## src/rtl/fetch_redirect_ctrl.sv

```systemverilog
// rtl/fetch_redirect_ctrl.sv - fetch PC generation, IF/ID register and branch-redirect squash control
//
// Parameters:
//   RESET_PC      - PC loaded on reset
//   SQUASH_CYCLES - consecutive FlushD cycles per redirect (1..4)
// Optional feature macro:
//   FETCH_REDIRECT_COUNT_EN - when defined, RedirectCount counts accepted redirects
//                             (saturating); otherwise RedirectCount is tied to 0
// Ports:
//   clk, rst             - clock, asynchronous active-high reset
//   PCsrcE, PCtargetE    - redirect request and target from Execute
//   StallF, StallD       - hold requests for the PC and the IF/ID register
//   InstrF               - instruction fetched at PCF
//   PCF                  - current fetch PC
//   InstrD, PCD, PCPlus4D, ValidD - IF/ID register contents
//   FlushD, FlushE       - IF/ID squash in progress, ID/EX squash request
//   RedirectCount        - number of accepted redirects

module fetch_redirect_ctrl #(
    parameter logic [31:0] RESET_PC      = 32'h0000_0000,
    parameter int          SQUASH_CYCLES = 1
) (
    input  logic        clk,
    input  logic        rst,
    input  logic        PCsrcE,
    input  logic [31:0] PCtargetE,
    input  logic        StallF,
    input  logic        StallD,
    input  logic [31:0] InstrF,
    output logic [31:0] PCF,
    output logic [31:0] InstrD,
    output logic [31:0] PCD,
    output logic [31:0] PCPlus4D,
    output logic        ValidD,
    output logic        FlushD,
    output logic        FlushE,
    output logic [31:0] RedirectCount
);

    localparam logic [31:0] NOP_INSTR   = 32'h0000_0013;
    localparam logic [2:0]  CNT_RELOAD  = 3'(SQUASH_CYCLES - 1);
    localparam logic [0:0]  ST_RUN      = 1'b0;
    localparam logic [0:0]  ST_SQUASH   = 1'b1;

    logic [31:0] r_pcf;
    logic [31:0] r_instrd;
    logic [31:0] r_pcd;
    logic [31:0] r_pcplus4d;
    logic        r_validd;
    logic [2:0]  r_cnt;

    logic [31:0] w_target;
    logic [31:0] w_pcf_plus4;
    logic [31:0] w_next_pc;
    logic [0:0]  w_state;
    logic        w_flushd;

    // Targets are forced word-aligned; the low bits are masked rather than
    // sliced so the full target bus is consumed.
    assign w_target    = PCtargetE & 32'hFFFF_FFFC;
    assign w_pcf_plus4 = r_pcf + 32'd4;

    always_comb begin
        w_next_pc = w_pcf_plus4;
        if (PCsrcE) begin
            w_next_pc = w_target;
        end else if (StallF) begin
            w_next_pc = r_pcf;
        end
    end

    assign w_state  = (r_cnt != 3'd0) ? ST_SQUASH : ST_RUN;
    // The redirect cycle itself is flushed combinationally; the counter only
    // covers the extra cycles after it.
    assign w_flushd = PCsrcE | (w_state == ST_SQUASH);

    always_ff @(posedge clk or posedge rst) begin
        if (rst) begin
            r_pcf <= RESET_PC;
        end else begin
            r_pcf <= w_next_pc;
        end
    end

    // A new redirect restarts the count even while already squashing, so the
    // latest redirect always gets its full squash window. Stalls never freeze it.
    always_ff @(posedge clk or posedge rst) begin
        if (rst) begin
            r_cnt <= 3'd0;
        end else if (PCsrcE) begin
            r_cnt <= CNT_RELOAD;
        end else if (r_cnt != 3'd0) begin
            r_cnt <= r_cnt - 3'd1;
        end
    end

    // Flush has priority over stall: a squashed slot must not be held.
    always_ff @(posedge clk or posedge rst) begin
        if (rst) begin
            r_instrd   <= NOP_INSTR;
            r_pcd      <= 32'd0;
            r_pcplus4d <= 32'd0;
            r_validd   <= 1'b0;
        end else if (w_flushd) begin
            r_instrd   <= NOP_INSTR;
            r_pcd      <= 32'd0;
            r_pcplus4d <= 32'd0;
            r_validd   <= 1'b0;
        end else if (!StallD) begin
            r_instrd   <= InstrF;
            r_pcd      <= r_pcf;
            r_pcplus4d <= w_pcf_plus4;
            r_validd   <= 1'b1;
        end
    end

`ifdef FETCH_REDIRECT_COUNT_EN
    logic [31:0] r_redirect_count;

    always_ff @(posedge clk or posedge rst) begin
        if (rst) begin
            r_redirect_count <= 32'd0;
        end else if (PCsrcE && (r_redirect_count != 32'hFFFF_FFFF)) begin
            r_redirect_count <= r_redirect_count + 32'd1;
        end
    end

    assign RedirectCount = r_redirect_count;
`else
    assign RedirectCount = 32'd0;
`endif

    assign PCF      = r_pcf;
    assign InstrD   = r_instrd;
    assign PCD      = r_pcd;
    assign PCPlus4D = r_pcplus4d;
    assign ValidD   = r_validd;
    assign FlushD   = w_flushd;
    assign FlushE   = PCsrcE;

endmodule

```

## config.mk

```make
export PLATFORM = asap7
export DESIGN_NAME = fetch_redirect_ctrl
export DESIGN_NICKNAME = d
export VERILOG_FILES = /design/src/rtl/fetch_redirect_ctrl.sv
export SDC_FILE = /design/constraint.sdc
export NUM_CORES = 1
export LEC_CHECK = 0
export BUFFER_PORTS_ARGS = -buffer_cell BUFx2_ASAP7_75t_R
export CORE_ASPECT_RATIO = 0.9
export CORE_UTILIZATION = 49
export CORNER = TC
export DETAILED_ROUTE_END_ITERATION = 7
export GPL_TIMING_DRIVEN = 0
export PLACE_DENSITY = 0.79
export SYNTH_ARGS = -nofsm -noshare
export SYNTH_HDL_FRONTEND = slang
export SYNTH_SLANG_ARGS = --single-unit
```

## constraint.sdc

```tcl
# times in ps, capacitances in fF
create_clock -name clk -period 496 [get_ports clk]
set_input_delay 49.6 -clock clk [delete_from_list [all_inputs] [get_ports clk]]
set_output_delay 49.6 -clock clk [all_outputs]
set_load 3 [all_outputs]
```

## asap7_excerpts/config.mk

```make
# From asap7/config.mk (excerpt)
# A value set with ?= is a default, which the design's own settings replace.
export DONT_USE_CELLS          = *x1p*_ASAP7* *xp*_ASAP7*
export DONT_USE_CELLS          += SDF* ICG*
export IO_PLACER_H             ?= M4
export IO_PLACER_V             ?= M5
export PLACE_DENSITY ?= 0.60
export MIN_ROUTING_LAYER       ?= M2
export MIN_CLK_ROUTING_LAYER   ?= M4
export MAX_ROUTING_LAYER       ?= M7
```

## asap7_excerpts/tech.lef

```lef
# From asap7/lef/asap7_tech_1x_201209.lef (excerpt)
LAYER M1
  TYPE ROUTING ;
  DIRECTION VERTICAL ;
  PITCH 0.036 ;
  WIDTH 0.018 ;
END M1
LAYER M2
  TYPE ROUTING ;
  DIRECTION HORIZONTAL ;
  WIDTH 0.018 ;
  PITCH 0.045 0.036 ;
END M2
LAYER M3
  TYPE ROUTING ;
  DIRECTION VERTICAL ;
  PITCH 0.036 ;
  WIDTH 0.018 ;
END M3
LAYER M4
  TYPE ROUTING ;
  DIRECTION HORIZONTAL ;
  PITCH 0.048 ;
  WIDTH 0.024 ;
END M4
LAYER M5
  TYPE ROUTING ;
  DIRECTION VERTICAL ;
  PITCH 0.048 ;
  WIDTH 0.024 ;
END M5
LAYER M6
  TYPE ROUTING ;
  DIRECTION HORIZONTAL ;
  PITCH 0.064 ;
  WIDTH 0.032 ;
END M6
LAYER M7
  TYPE ROUTING ;
  DIRECTION VERTICAL ;
  PITCH 0.064 ;
  WIDTH 0.032 ;
  TYPE ROUTING ;
  DIRECTION VERTICAL ;
END M7
# From asap7/lef/asap7sc7p5t_28_R_1x_220121a.lef (excerpt)
SITE asap7sc7p5t
  CLASS CORE ;
  SIZE 0.054 BY 0.270 ;
END asap7sc7p5t
```

## asap7_excerpts/setRC.tcl

```tcl
# From asap7/setRC.tcl (excerpt)
# kohm/um and fF/um, for estimates until the routed wires are extracted.
set_layer_rc -layer M2 -resistance 4.62311E-02 -capacitance 1.84542E-01
set_layer_rc -layer M3 -resistance 3.63251E-02 -capacitance 1.53955E-01
set_layer_rc -layer M4 -resistance 2.03083E-02 -capacitance 1.89434E-01
set_layer_rc -layer M5 -resistance 1.93005E-02 -capacitance 1.71593E-01
set_layer_rc -layer M6 -resistance 1.18619E-02 -capacitance 1.76146E-01
set_layer_rc -layer M7 -resistance 1.25311E-02 -capacitance 1.47030E-01
set_wire_rc -signal -resistance 3.23151E-02 -capacitance 1.73323E-01
set_wire_rc -clock -resistance 5.13971E-02 -capacitance 1.44549E-01
```

## asap7_excerpts/cells.lib

```liberty
/* An excerpt, not the whole library; the values are those that the flow read. Cells: for some kinds
   of gate, the type with the most total area after synthesis (run 1). Some cells of the worst setup
   path after layout (run 1) are included. Some of that path's arcs have their delay table, with
   only the index points near the path's slews and loads. All files have the units and conditions of
   the first. Everything else is left out. */
/* asap7/lib/NLDM/asap7sc7p5t_AO_RVT_TT_nldm_211120.lib.gz */
library (asap7sc7p5t_AO_RVT_TT_nldm_211120) {
  delay_model : table_lookup;
  capacitive_load_unit (1,ff);
  leakage_power_unit : "1pW";
  time_unit : "1ps";
  voltage_unit : "1V";
  nom_temperature : 25;
  nom_voltage : 0.7;
  operating_conditions (PVT_0P7V_25C) {
    process : 1;
    temperature : 25;
    voltage : 0.7;
  }
  lu_table_template (delay_template_7x7_x1) {
    variable_1 : input_net_transition;
    variable_2 : total_output_net_capacitance;
  }
  cell (AO21x1_ASAP7_75t_R) {
    area : 0.08748;
    leakage_power () {
      value : 121.333;
    }
    pin (Y) {
      direction : output;
      function : "(A1 * A2) + (B)";
      max_capacitance : 46.08;
    }
    pin (A1) {
      direction : input;
      capacitance : 0.556025;
    }
    pin (A2) {
      direction : input;
      capacitance : 0.57002;
    }
    pin (B) {
      direction : input;
      capacitance : 0.570737;
    }
  }
  cell (AOI21x1_ASAP7_75t_R) {
    area : 0.11664;
    pin (Y) {
      direction : output;
      function : "(!A1 * !B) + (!A2 * !B)";
      max_capacitance : 23.04;
      timing () {
        related_pin : "A2";
        timing_sense : negative_unate;
        timing_type : combinational;
        cell_rise (delay_template_7x7_x1) {
          index_1 ("10, 20");
          index_2 ("0.36, 0.72");
          values ( \
            "10.205, 11.6247", \
            "12.4691, 14.1163" \
          );
        }
      }
    }
    pin (A1) {
      direction : input;
      capacitance : 1.11252;
    }
    pin (A2) {
      direction : input;
      capacitance : 0.963289;
    }
    pin (B) {
      direction : input;
      capacitance : 1.13437;
    }
  }
}
/* asap7/lib/NLDM/asap7sc7p5t_INVBUF_RVT_TT_nldm_220122.lib.gz */
library (asap7sc7p5t_INVBUF_RVT_TT_nldm_211120) {
  cell (BUFx2_ASAP7_75t_R) {
    area : 0.0729;
    leakage_power () {
      value : 136.426;
    }
    pin (Y) {
      direction : output;
      function : "A";
      max_capacitance : 92.16;
    }
    pin (A) {
      direction : input;
      capacitance : 0.534279;
    }
  }
  cell (INVx1_ASAP7_75t_R) {
    area : 0.04374;
    leakage_power () {
      value : 51.1588;
    }
    pin (Y) {
      direction : output;
      function : "!A";
      max_capacitance : 46.08;
    }
    pin (A) {
      direction : input;
      capacitance : 0.619928;
    }
  }
}
/* asap7/lib/NLDM/asap7sc7p5t_OA_RVT_TT_nldm_211120.lib.gz */
library (asap7sc7p5t_OA_RVT_TT_nldm_211120) {
  lu_table_template (delay_template_7x7_x1) {
    variable_1 : input_net_transition;
    variable_2 : total_output_net_capacitance;
  }
  cell (OA21x2_ASAP7_75t_R) {
    area : 0.10206;
    pin (Y) {
      direction : output;
      function : "(A1 * B) + (A2 * B)";
      max_capacitance : 92.16;
      timing () {
        related_pin : "A1";
        timing_sense : positive_unate;
        timing_type : combinational;
        cell_fall (delay_template_7x7_x1) {
          index_1 ("20, 40, 80");
          index_2 ("1.44, 2.88, 5.76");
          values ( \
            "27.6404, 31.1131, 36.8611", \
            "32.2388, 35.7356, 41.5246", \
            "39.1001, 42.8197, 48.804" \
          );
        }
      }
    }
    pin (A1) {
      direction : input;
      capacitance : 0.554684;
    }
    pin (A2) {
      direction : input;
      capacitance : 0.584891;
    }
    pin (B) {
      direction : input;
      capacitance : 0.572654;
    }
  }
}
/* asap7/lib/NLDM/asap7sc7p5t_SEQ_RVT_TT_nldm_220123.lib */
library (asap7sc7p5t_SEQ_RVT_TT_nldm_220123) {
  lu_table_template (delay_template_7x7) {
    variable_1 : input_net_transition;
    variable_2 : total_output_net_capacitance;
  }
  cell (DFFASRHQNx1_ASAP7_75t_R) {
    area : 0.37908;
    leakage_power () {
      value : 288.555;
    }
    pin (QN) {
      direction : output;
      function : "IQN";
      max_capacitance : 46.08;
      timing () {
        related_pin : "CLK";
        timing_sense : non_unate;
        timing_type : rising_edge;
        cell_fall (delay_template_7x7) {
          index_1 ("10, 20, 40");
          index_2 ("1.44, 2.88, 5.76");
          values ( \
            "59.8579, 68.9454, 82.3745", \
            "63.2169, 72.3062, 85.7377", \
            "68.8819, 77.9739, 91.4094" \
          );
        }
      }
    }
    pin (CLK) {
      direction : input;
      capacitance : 0.462899;
    }
    pin (D) {
      direction : input;
      capacitance : 0.561679;
    }
    pin (RESETN) {
      direction : input;
      capacitance : 0.73979;
    }
    pin (SETN) {
      direction : input;
      capacitance : 1.07945;
    }
    ff (IQN,IQNN) {
      clear : "!SETN";
      clocked_on : "CLK";
      next_state : "!D";
      preset : "!RESETN";
    }
  }
}
/* asap7/lib/NLDM/asap7sc7p5t_SIMPLE_RVT_TT_nldm_211120.lib.gz */
library (asap7sc7p5t_SIMPLE_RVT_TT_nldm_211120) {
  lu_table_template (delay_template_7x7_x1) {
    variable_1 : input_net_transition;
    variable_2 : total_output_net_capacitance;
  }
  cell (AND2x2_ASAP7_75t_R) {
    area : 0.08748;
    leakage_power () {
      value : 149.786;
    }
    pin (Y) {
      direction : output;
      function : "(A * B)";
      max_capacitance : 92.16;
    }
    pin (A) {
      direction : input;
      capacitance : 0.483326;
    }
    pin (B) {
      direction : input;
      capacitance : 0.526322;
    }
  }
  cell (OR3x1_ASAP7_75t_R) {
    area : 0.08748;
    pin (Y) {
      direction : output;
      function : "(A) + (B) + (C)";
      max_capacitance : 46.08;
      timing () {
        related_pin : "C";
        timing_sense : positive_unate;
        timing_type : combinational;
        cell_fall (delay_template_7x7_x1) {
          index_1 ("10, 20, 40");
          index_2 ("0.72, 1.44");
          values ( \
            "29.074, 32.6708", \
            "31.1625, 34.7543", \
            "34.8504, 38.4776" \
          );
        }
      }
    }
    pin (A) {
      direction : input;
      capacitance : 0.591509;
    }
    pin (B) {
      direction : input;
      capacitance : 0.553062;
    }
    pin (C) {
      direction : input;
      capacitance : 0.553348;
    }
  }
}
```

Use of the excerpt's cells after synthesis (run 1) --
Cells by type:
- DFFASRHQNx1 | number 126, area 47.764 um2
- AND2x2 | number 93, area 8.136 um2
- BUFx2 | number 91, area 6.634 um2
- AO21x1 | number 71, area 6.211 um2
- INVx1 | number 131, area 5.730 um2
- OR3x1 | number 23, area 2.012 um2
- OA21x2 | number 10, area 1.021 um2
- AOI21x1 | number 2, area 0.233 um2
- other types (27) | number 230, area 25.150 um2
- all cells | number 777, area 102.891 um2

Worst setup path after layout (run 1), arc by arc --
With extracted wires. A load is pins plus wire; the timer also models wire resistance, so a delay can differ from the table's value at that load.
Start of the path: path type register -> register, launch clock arrival 83.3 ps
Arcs:
- DFFASRHQNx1 | timing arc CLK to QN, edges rise to fall, input wire delay 0.0 ps, input slew 14.3 ps, load 5.44 fF, arc delay 82.1 ps, arrival at the output 165.4 ps
- OR5x1 | timing arc B to Y, edges fall to fall, input wire delay 0.3 ps, input slew 56.3 ps, load 0.84 fF, arc delay 51.8 ps, arrival at the output 217.5 ps
- BUFx3 | timing arc A to Y, edges fall to fall, input wire delay 0.1 ps, input slew 17.3 ps, load 7.87 fF, arc delay 28.7 ps, arrival at the output 246.3 ps
- OR3x1 | timing arc A to Y, edges fall to fall, input wire delay 1.9 ps, input slew 24.3 ps, load 1.97 fF, arc delay 36.5 ps, arrival at the output 284.6 ps
- BUFx3 | timing arc A to Y, edges fall to fall, input wire delay 0.5 ps, input slew 21.1 ps, load 7.04 fF, arc delay 29.3 ps, arrival at the output 314.4 ps
- BUFx3 | timing arc A to Y, edges fall to fall, input wire delay 1.1 ps, input slew 21.7 ps, load 9.70 fF, arc delay 32.5 ps, arrival at the output 348.0 ps
- OA21x2 | timing arc A1 to Y, edges fall to fall, input wire delay 0.7 ps, input slew 27.9 ps, load 1.45 fF, arc delay 29.4 ps, arrival at the output 378.1 ps
- OR3x1 | timing arc C to Y, edges fall to fall, input wire delay 0.3 ps, input slew 11.6 ps, load 1.06 fF, arc delay 31.1 ps, arrival at the output 409.5 ps
- AOI21x1 | timing arc A2 to Y, edges fall to rise, input wire delay 0.1 ps, input slew 14.7 ps, load 0.61 fF, arc delay 12.3 ps, arrival at the output 421.9 ps
At the end point: arrival time 422.0 ps, required time 556.9 ps, setup slack 135.0 ps

==> impl_metrics.csv, run 1 <==
group,metric,value,unit
global_route,pin_count_of_the_biggest_net_entering_global_routing,47,
synthesis,asyncSetResetFlopFracSynth,100,%
die,chipHeight,15.7,um
worst_hold_path,holdCritStartpoint,"InstrF[14]",
layout,nFillCells,1165,
die,placeableCoreArea,206,um^2
critical_path,cp-end-kind,"flip-flop",
synthesis,number_of_distinct_library_cells_after_synthesis,35,
drt,mean_routed_wirelength_per_cell,2.06,um
clock_tree,clkSlewWorstSetupHoldPaths,15,ps
global_route,global_route.usage.total,11.8,%
synthesis,synth_area_per_cell,0.132,um^2
synthesis,synth.cell_area,103,um^2
critical_path,worstPathCellList,"OR5x1, BUFx3, OR3x1, BUFx3, BUFx3, OA21x2, OR3x1, AOI21x1",
timing,layout_min_cycle_time,361,ps
drt,drt-initial-drc-count,187,
die,pin_count,232,
job,timing.max_cap.violations,0,
synthesis,count_of_mapped_cells_out_of_synthesis,777,
worst_hold_path,min_path_type,"in2reg",
critical_path,max_stage_delay,82,ps
critical_path,worstPathMaxFanout,10,
synthesis,synth.yosys.seq_area_share,46.4,%
placed_design,port-buffer-count,189,
clock_tree,clock_tree_from_tritoncts,"built",
power,totalPowerFinal,0.000770,W
timing,slew_headroom,65.4,%
layout,area_growth_syn_to_layout,32.0,%
layout,finalNetCount,1260,
clock_tree,ctsLongestPathBuffers,2,
placed_design,post_dp_cell_area,128,um^2
die,design.die.area,272,um^2
synthesis,synth.area.top_cells,"DFFASRHQNx1_ASAP7_75t_R (46%), AND2x2_ASAP7_75t_R (7.9%), BUFx2_ASAP7_75t_R (6.4%)",
layout,layout_common_cells,"BUFx2_ASAP7_75t_R (324), INVx1_ASAP7_75t_R (130), DFFASRHQNx1_ASAP7_75t_R (126), TIEHIx1_ASAP7_75t_R (126), AND2x2_ASAP7_75t_R (93)",
global_route,first_global_vias,7549,
critical_path,r2r.worst_path.cells,8,
synthesis,dominantRegCellSynth,"DFFASRHQNx1_ASAP7_75t_R",
placed_design,detailedPlacementHpwl,2020,um
worst_hold_path,worstHoldEndpoint,"InstrD[14]",
power,internal_power,0.000518,W
die,num_rows,50,
timing,timing.final.hold_violations,0,
critical_path,critical_path.slowest_cell,"DFFASRHQNx1_ASAP7_75t_R",
clock_tree,tritoncts.num_buffers,17,
power,power_switching,0.000252,W
power,pwr-share-seq,32.1,%
drt,route.vias.total,8494,
drt,residual_drc_count,0,
power,power.share.clock,41.2,%
clock_tree,cts.htree.levels,4,
global_route,grt_first_pass_wirelength,4020,um
critical_path,r2r_setup_slack,135,ps
timing,whs,3.54,ps
placed_design,last_weighted_congestion_value_of_the_routability_driven_placer,0.569,
layout,mostFrequentLayoutCell,"BUFx2_ASAP7_75t_R",
timing,final_max_slew_viol_count,0,
layout,final_core_utilization,66.0,%
critical_path,cp.arrival,422,ps
critical_path,worst_path_dominant_cell_family,"simple AND/OR/NAND/NOR gates",
drt,detail-route-antenna-nets,0,
global_route,grt_ovf,0,
clock_tree,post_cts.repair.setup_buffers,0,
synthesis,yosysTopAreaCellShare,46.4,%
synthesis,synth_seq_cells,126,
worst_hold_path,hold-path-cell-count,3,
critical_path,r2r-start,"PCF[3]",
power,ir_worst_vdd,2360,uV
power,static-leakage-power,99.7,nW
timing,fmax,2770,MHz
critical_path,critPathMostFrequentCell,"BUFx3_ASAP7_75t_R",
timing,fin_skew,5.72,ps
status,run_status,"complete, no violations",
timing,timing_worst_slew_pin_value,111,ps
die,initial_cell_density_of_the_core,50.0,%
layout,insertedDiodeCount,0,
critical_path,critical_path_class,"reg2reg",
timing,rsz0062_at_grt,"false",
drt,routed_wirelength,2680,um
clock_tree,clkSinkCount,126,
timing,final_tns_setup,0,ps
timing,fin_crit_sh,72.8,%
timing,finalSetupViolCount,0,
power,power.switching_fraction,32.7,%
synthesis,ys_warn_count,1,
critical_path,crit_required,557,ps
synthesis,synth_largest_area_cell,"DFFASRHQNx1_ASAP7_75t_R",
power,power_density,5670,nW/um^2
critical_path,cp-start-kind,"flip-flop",
clock_tree,clk-insertion-delay-late,84,ps
critical_path,cp_num_buf_inv,3,
layout,multi_input_logic_area,41.6,um^2
die,die-width,17.3,um
layout,drive_above_1_share,44.5,%
drt,viasPerCell,6.52,
power,power.share.combinational,26.6,%
layout,ff_latch_area,47.8,um^2
critical_path,critical_path.reg2reg.endpoint,"PCPlus4D[25]",
clock_tree,root_buffer,"BUFx4_ASAP7_75t_R",
layout,postLayoutCellArea,136,um^2
drt,firstDrtPassIters,4,
-- cell usage after synthesis (all sizes together) (2+ instances only) --
library cell and n:
AO32 12, INV 131, NAND2 46, OA21 10, OR2 7, OR3 23, OR5 6, NOR3 2
BUF 100, AND3 24, AND4 2, XNOR2 18, NOR2 15, OA211 39, AO21 71, AND2 93
OA22 3, AO22 2, DFFASRHQN 126, OR4 21, OAI21 13, AO221 4, AOI21 2
-- stage by stage --
stage / setup WS (ps) / instances
5_1_grt: 128 / 1303
3_3_place_gp: 125 / 1228
6_report: 135 / 1303
2_1_floorplan: 165 / 939
4_1_cts: 143 / 1277
3_5_place_dp: 143 / 1230
-- layer usage --
layer / routed length (um) / GRT usage (%) / part of all wire [%] / up-vias
M3: 1250 / 22.9 / 47 / 793
M6: 0 / 0 / 0 / 0
M5: 97 / 2.69 / 3.6 / 0
M1: - / - / - / 3121
M2: 916 / 27.4 / 34 / 4440
M4: 416 / 5.09 / 15 / 140
M7: 0 / 0 / 0 / -
-- power by group through the flow --
stage	logic, W	registers [W]	clock network [W]
6_report	0.000205	0.000247	0.000318
5_1_grt	0.000214	0.000248	0.000330
4_1_cts	0.000201	0.000247	0.000320
3_5_place_dp	0.000198	0.000252	0
3_3_place_gp	0.000194	0.000252	0
2_1_floorplan	0.000145	0.000250	0
-- logic make-up after synthesis --
kind of cell           Yosys count  synth area share (%)
AND/OR/NAND/NOR                241                  21.2
AO/OA/AOI/OAI                  158                  16.2
XOR/XNOR                        19                  3.00
buffers and inverters          231                  13.1
other                            2                0.0850
flip-flops                     126                  46.4
-- cell type report --
cell class / instances / area share, %
Sequential cell: 126 / 35.2
Timing Repair Buffer: 233 / 13.0
Multi-Input combinational cell: 418 / 30.6
Tap cell: 100 / 2.15
Buffer: 100 / 5.70
Clock inverter: 7 / 0.430
Tie cell: 164 / 5.28
Inverter: 131 / 4.25
Clock buffer: 24 / 3.34
-- worst max-delay path by stage --
stage / start / to / slack (ps) / cells past startpoint
floorplan: PCF[6] / PCPlus4D[25] / 165 / 9
global placement: rst / InstrD[0] / 125 / 2
detailed placement: PCF[6] / PCPlus4D[25] / 143 / 9
CTS: PCF[6] / PCPlus4D[25] / 143 / 9
global route: PCF[3] / PCPlus4D[25] / 128 / 8
finish: PCF[3] / PCPlus4D[25] / 135 / 8
-- registers in the layout, indices dropped and copies added, names as in the netlist --
register	cells
InstrD	32
PCD	30
PCF	30
PCPlus4D	30
ValidD	1
r_cnt	3
-- worst reg2reg max path: cells and delay by family, from the launching register on --
| family | cells | stage delay, ps |
|---|---|---|
| buffers and inverters | 3 | 92 |
| AO/OA/AOI/OAI | 2 | 43 |
| AND/OR/NAND/NOR | 3 | 122 |
| flip-flops | 1 | 82 |
-- what timing repair did --
item                                    in CTS  in global routing
endpoints found under the hold margin       49                 30
resized for setup                            0                  0
hold buffers                                16                 26
endpoints found under the setup margin       0                  0
Note: power is estimated with default switching activity, not from simulation.
==> run 2, diff against run 1 <==
--- a/config.mk
+++ b/config.mk
@@ -5,9 +5,10 @@
 export SDC_FILE = /design/constraint.sdc
 export NUM_CORES = 1
 export LEC_CHECK = 0
+export ABC_AREA = 1
 export BUFFER_PORTS_ARGS = -buffer_cell BUFx2_ASAP7_75t_R
 export CORE_ASPECT_RATIO = 0.9
-export CORE_UTILIZATION = 49
+export CORE_UTILIZATION = 48
 export CORNER = TC
 export DETAILED_ROUTE_END_ITERATION = 7
 export GPL_TIMING_DRIVEN = 0
==> constraint.sdc (replaced) <==
# times in ps, capacitances in fF
create_clock -name clk -period 330 [get_ports clk]
set_input_delay 33 -clock clk [delete_from_list [all_inputs] [get_ports clk]]
set_output_delay 33 -clock clk [all_outputs]
set_load 3 [all_outputs]
==> run 2 against run 1 <==
Net effect:
- sequential share of layout area down 0.19 points
- non-clock buffer count grew 74
- synthesized area is 6.5% lower
- worst setup slack worse by 99 ps
- via count is 7.7% lower
- critical path type unchanged
- largest cell class unchanged
==> impl_metrics.csv, run 2 <==
group,metric,value,unit
timing,finalSetupViolCount,0,
critical_path,timing.critical_path.from,"PCF[2]",
timing,rsz0062_at_grt,"false",
layout,mostFrequentLayoutCell,"BUFx2_ASAP7_75t_R",
synthesis,ys_warn_count,1,
timing,timing.final.hold_violations,0,
critical_path,cp_num_buf_inv,0,
drt,residual_drc_count,0,
critical_path,worstPathMaxFanout,10,
layout,finalNetCount,1223,
die,design.die.area,261,um^2
die,die-width,16.9,um
global_route,grt_first_pass_wirelength,3710,um
timing,whs,3.83,ps
timing,fmax,3400,MHz
worst_hold_path,min_path_type,"in2reg",
synthesis,synth_seq_cells,126,
clock_tree,ctsLongestPathBuffers,2,
global_route,grtUsagem2,24.9,%
layout,layout_common_cells,"BUFx2_ASAP7_75t_R (393), DFFASRHQNx1_ASAP7_75t_R (126), TIEHIx1_ASAP7_75t_R (126)",
power,ir_worst_vdd,3460,uV
timing,fin_skew,5.42,ps
critical_path,critPathMostFrequentCell,"NOR2x2_ASAP7_75t_R",
worst_hold_path,holdCritStartpoint,"PCtargetE[24]",
critical_path,critical_path_class,"reg2reg",
critical_path,worst_path_dominant_cell_family,"simple AND/OR/NAND/NOR gates",
synthesis,count_of_mapped_cells_out_of_synthesis,634,
clock_tree,clock_tree_from_tritoncts,"built",
clock_tree,cts.htree.levels,4,
timing,layout_min_cycle_time,294,ps
global_route,global_route.usage.total,11.2,%
placed_design,last_weighted_congestion_value_of_the_routability_driven_placer,0.568,
layout,insertedDiodeCount,0,
synthesis,yosysTopAreaCellShare,49.7,%
layout,drive_above_1_share,44.2,%
clock_tree,clkSlewWorstSetupHoldPaths,16,ps
global_route,m3_capacity_usage_during_global_routing,22.1,%
critical_path,worstPathCellList,"NOR2x2, NAND2x2, NOR2x2, NAND3x1, XOR2x1, OAI21x1",
global_route,grt_ovf,0,
drt,routed_wirelength,2450,um
timing,fin_crit_sh,89.2,%
die,pin_count,232,
die,placeableCoreArea,196,um^2
critical_path,cp.arrival,355,ps
synthesis,dominantRegCellSynth,"DFFASRHQNx1_ASAP7_75t_R",
synthesis,synth.area.top_cells,"DFFASRHQNx1_ASAP7_75t_R (50%), OAI21x1_ASAP7_75t_R (5.7%), INVx1_ASAP7_75t_R (5.6%)",
global_route,global_route.usage.m4,3.63,%
drt,viasPerCell,6.20,
drt,firstDrtPassIters,4,
placed_design,port-buffer-count,190,
timing,slew_headroom,65.4,%
placed_design,detailedPlacementHpwl,1740,um
power,power_density,8400,nW/um^2
power,static-leakage-power,97.2,nW
clock_tree,root_buffer,"BUFx4_ASAP7_75t_R",
synthesis,asyncSetResetFlopFracSynth,100,%
synthesis,synth.yosys.seq_area_share,49.7,%
drt,mean_routed_wirelength_per_cell,1.94,um
timing,timing_worst_slew_pin_value,111,ps
drt,detail-route-antenna-nets,0,
synthesis,most_frequent_cell_after_synthesis,"DFFASRHQNx1_ASAP7_75t_R",
clock_tree,clkSinkCount,126,
synthesis,synth_common_cells,"DFFASRHQNx1_ASAP7_75t_R (126), INVx1_ASAP7_75t_R (124), BUFx2_ASAP7_75t_R (55)",
global_route,gr-max-usage-layer,"M2",
critical_path,crit_required,390,ps
synthesis,synth.cell_area,96.2,um^2
timing,final_max_slew_viol_count,0,
status,run_status,"complete, no violations",
critical_path,max_stage_delay,79,ps
critical_path,r2r-start,"PCF[2]",
critical_path,critical_path.slowest_cell,"DFFASRHQNx1_ASAP7_75t_R",
critical_path,cp-start-kind,"flip-flop",
drt,route.vias.total,7839,
clock_tree,postCtsResizedCells,0,
clock_tree,tritoncts.num_buffers,17,
critical_path,cp-end-kind,"flip-flop",
die,chipHeight,15.4,um
synthesis,number_of_distinct_library_cells_after_synthesis,33,
global_route,pin_count_of_the_biggest_net_entering_global_routing,54,
drt,drt-initial-drc-count,129,
layout,nFillCells,978,
job,timing.max_cap.violations,0,
layout,largest_register_ff_count,32,
global_route,first_global_vias,7263,
synthesis,synth_area_per_cell,0.152,um^2
clock_tree,clk-insertion-delay-late,84,ps
synthesis,synth_largest_area_cell,"DFFASRHQNx1_ASAP7_75t_R",
die,num_rows,49,
timing,final_tns_setup,0,ps
die,initial_cell_density_of_the_core,49.0,%
layout,area_growth_syn_to_layout,41.9,%
-- run 2: cells by family (layout without fill, tap and decap cells) --
kind of cell,count (synthesis),in the layout,synth area share (%)
flops,126,126,49.7
compound gates,162,162,22.4
simple gates,122,122,12.4
xor+xnor,21,21,3.61
other cells,2,164,0.0910
buf+inv,201,572,11.9
-- run 2: final cells by class --
type / instances / area [um^2] / area share [%]
Tie cell: 164 / 7.17 / 5.25
Clock buffer: 21 / 4.02 / 2.95
Clock inverter: 11 / 0.991 / 0.726
Timing Repair Buffer: 339 / 25.3 / 18.6
Inverter: 133 / 5.99 / 4.39
Buffer: 68 / 5.47 / 4.01
Tap cell: 98 / 2.86 / 2.09
Multi-Input combinational cell: 305 / 36.9 / 27.0
Sequential cell: 126 / 47.8 / 35.0
-- run 2: power by group --
part           internal (W)  switching (W)
Combinational      0.000127       0.000185
Sequential         0.000342      0.0000247
Clock              0.000266       0.000201
-- run 2: tightest hold or removal path: stages --
cell and delay (ps):
BUFx2_ASAP7_75t_R 15, BUFx2_ASAP7_75t_R 17, BUFx2_ASAP7_75t_R 18, AOI22x1_ASAP7_75t_R 11, OAI21x1_ASAP7_75t_R 8
-- run 2: worst paths after layout --
path                            slack, ps            to  cells past startpoint
worst max-delay path                   36       PCF[19]                      6
worst min-delay path                    4       PCF[24]                      5
worst max register to register         36       PCF[19]                      6
worst min register to register         58  PCPlus4D[18]                      1
max in group asynchronous             165     InstrD[1]                      6
min in group asynchronous               4    InstrD[31]                      4
-- run 2: timing repair --
action | 4_1_cts | 5_1_grt
hold buffers | 130 | 17
endpoints found under the hold margin | 106 | 17
setup buffers | 0 | 0
-- run 2: metal layers --
metal,vias to the layer above,routed length (um)
M7,-,0
M6,0,0
M5,0,143
M4,169,279
M3,630,1180
M2,4176,851
M1,2864,-
-- run 2: stage by stage --
| step | total power (W) | setup WS, ps | instances | instance area, um^2 | util, % |
|---|---|---|---|---|---|
| 2_1_floorplan | 0.000573 | 54.5 | 796 | 103 | - |
| 3_3_place_gp | 0.000647 | -41.8 | 1084 | 120 | 61.1 |
| 3_5_place_dp | 0.000652 | 41.0 | 1086 | 121 | 61.5 |
| 4_1_cts | 0.00114 | 40.4 | 1248 | 135 | 68.9 |
| 5_1_grt | 0.00118 | 26.0 | 1265 | 137 | 69.5 |
| 6_report | 0.00115 | 35.6 | 1265 | 137 | 69.5 |
==> run 3, diff against run 2 <==
--- a/config.mk
+++ b/config.mk
@@ -13,6 +13,8 @@
 export DETAILED_ROUTE_END_ITERATION = 7
 export GPL_TIMING_DRIVEN = 0
 export PLACE_DENSITY = 0.79
+export RECOVER_POWER = 25
+export SETUP_SLACK_MARGIN = 10.0
 export SYNTH_ARGS = -nofsm -noshare
 export SYNTH_HDL_FRONTEND = slang
 export SYNTH_SLANG_ARGS = --single-unit
==> run 3 against run 2 <==
Net effect:
- fmax up 0.25%
- count of clock-buffer cells in the layout unchanged
- critical path depth unchanged
- worst setup slack better by 0.74 ps
- wire length down 0.16%
- combinational power about the same
- clock power about the same
- total power down 0.10%
==> impl_metrics.csv, run 3 (same netlist as run 2, synthesis figures left out) <==
group,metric,value,unit
status,run_status,"complete, no violations",
timing,fin_skew,5.55,ps
worst_hold_path,min_path_type,"in2async",
die,num_rows,49,
timing,final_max_slew_viol_count,0,
layout,drive_above_1_share,44.2,%
die,chipHeight,15.4,um
timing,finalSetupViolCount,0,
critical_path,r2r_setup_slack,36,ps
critical_path,worstPathMaxFanout,10,
global_route,global_route.usage.total,11.2,%
layout,largest_register_ff_count,32,
global_route,grtUsagem2,24.9,%
clock_tree,clkSlewWorstSetupHoldPaths,15,ps
die,die-width,16.9,um
global_route,global_route.usage.m4,3.63,%
critical_path,cp-end-kind,"flip-flop",
drt,routed_wirelength,2450,um
layout,final-instance-count-excl-fill,1265,
die,initial_cell_density_of_the_core,49.0,%
timing,timing.final.hold_violations,0,
critical_path,cp-start-kind,"flip-flop",
global_route,grt_ovf,0,
layout,layout_common_cells,"BUFx2_ASAP7_75t_R (394), DFFASRHQNx1_ASAP7_75t_R (126), TIEHIx1_ASAP7_75t_R (126)",
power,ir_worst_vdd,3460,uV
clock_tree,ctsLongestPathBuffers,2,
drt,detail-route-antenna-nets,0,
timing,layout_min_cycle_time,294,ps
clock_tree,cts.htree.levels,4,
clock_tree,tritoncts.num_buffers,17,
layout,mostFrequentLayoutCell,"BUFx2_ASAP7_75t_R",
critical_path,crit_required,391,ps
die,placeableCoreArea,196,um^2
clock_tree,clk-insertion-delay-late,85,ps
critical_path,critical_path_class,"reg2reg",
timing,timing_worst_slew_pin_value,172,ps
global_route,grt_first_pass_wirelength,3710,um
drt,firstDrtPassIters,4,
clock_tree,clock_tree_from_tritoncts,"built",
timing,slew_headroom,46.2,%
layout,area_growth_syn_to_layout,41.7,%
global_route,m3_capacity_usage_during_global_routing,22.1,%
placed_design,detailedPlacementHpwl,1740,um
placed_design,place_inst,1086,
timing,rsz0062_at_grt,"false",
power,power_density,8400,nW/um^2
timing,fin_crit_sh,89.0,%
timing,fmax,3400,MHz
clock_tree,post_cts.repair.setup_buffers,0,
drt,route.vias.total,7795,
drt,residual_drc_count,0,
drt,mean_routed_wirelength_per_cell,1.93,um
layout,final_core_utilization,69.4,%
global_route,first_global_vias,7263,
clock_tree,clkSinkCount,126,
layout,finalNetCount,1223,
drt,viasPerCell,6.16,
global_route,gr-max-usage-layer,"M2",
power,static-leakage-power,96.8,nW
clock_tree,root_buffer,"BUFx4_ASAP7_75t_R",
drt,drt-initial-drc-count,145,
die,design.die.area,261,um^2
placed_design,last_weighted_congestion_value_of_the_routability_driven_placer,0.568,
timing,whs,2.16,ps
global_route,pin_count_of_the_biggest_net_entering_global_routing,54,
clock_tree,postCtsResizedCells,0,
placed_design,port-buffer-count,190,
die,pin_count,232,
layout,insertedDiodeCount,0,
job,timing.max_cap.violations,0,
critical_path,cp.arrival,354,ps
==> run 3: changes by cell type in the layout (fill, tap and decap cells not counted) <==
cell and change:
BUFx16f_ASAP7_75t_R -1, BUFx2_ASAP7_75t_R +1
==> run 3: layout make-up <==
class                           instances  area, um^2
Timing Repair Buffer                  339        25.1
Tap cell                               98        2.86
Fill cell                             978        60.2
Clock inverter                         11       0.991
Inverter                              133        5.99
Clock buffer                           21        4.02
Tie cell                              164        7.17
Buffer                                 68        5.47
Multi-Input combinational cell        305        36.9
Sequential cell                       126        47.8
==> run 3: metal layers <==
metal  vias up  routed length [um]
M4         169                 270
M5           0                 143
M6           0                   0
M2        4173                 854
M3         590                1180
M1        2863                   -
M7           -                   0
==> run 3: path summary, 6_finish.rpt <==
| check | from | to | cells past startpoint |
|---|---|---|---|
| hold reg to reg | PCPlus4D[18] | PCPlus4D[18] | 1 |
| setup reg to reg | PCF[2] | PCF[19] | 6 |
| setup / recovery | PCF[2] | PCF[19] | 6 |
| hold / removal | rst | InstrD[31] | 4 |
| min in group clk | PCtargetE[24] | PCF[24] | 5 |
| max in group asynchronous | rst | InstrD[1] | 6 |
==> run 3: timing repair <==
| action | CTS | global route |
|---|---|---|
| hold endpoints to repair | 106 | 17 |
| setup endpoints to repair | 0 | 0 |
| hold buffers | 130 | 17 |
==> run 3: worst max-delay path: stages (launching register included) <==
cell and delay (ps):
DFFASRHQNx1_ASAP7_75t_R 79, NOR2x2_ASAP7_75t_R 35, NAND2x2_ASAP7_75t_R 28, NOR2x2_ASAP7_75t_R 43, NAND3x1_ASAP7_75t_R 40, XOR2x1_ASAP7_75t_R 23
OAI21x1_ASAP7_75t_R 16
==> run 3: stage by stage <==
| step | area, um^2 | setup WS, ps | TNS, ps | total power [W] |
|---|---|---|---|---|
| 2_1_floorplan | 103 | 54.5 | 0 | 0.000573 |
| 3_3_place_gp | 120 | -41.8 | -120 | 0.000647 |
| 3_5_place_dp | 121 | 41.0 | 0 | 0.000652 |
| 4_1_cts | 135 | 40.4 | 0 | 0.00114 |
| 5_1_grt | 136 | 26.0 | 0 | 0.00118 |
| 6_report | 136 | 36.3 | 0 | 0.00115 |
==> run 3: report_power, final <==
group          leakage [nW]  switching [W]  total (W)  internal (W)
clock network          7.13       0.000201   0.000467      0.000266
logic                  70.2       0.000185   0.000311      0.000126
registers              19.4      0.0000247   0.000367      0.000342
total                  96.8       0.000410    0.00115      0.000735
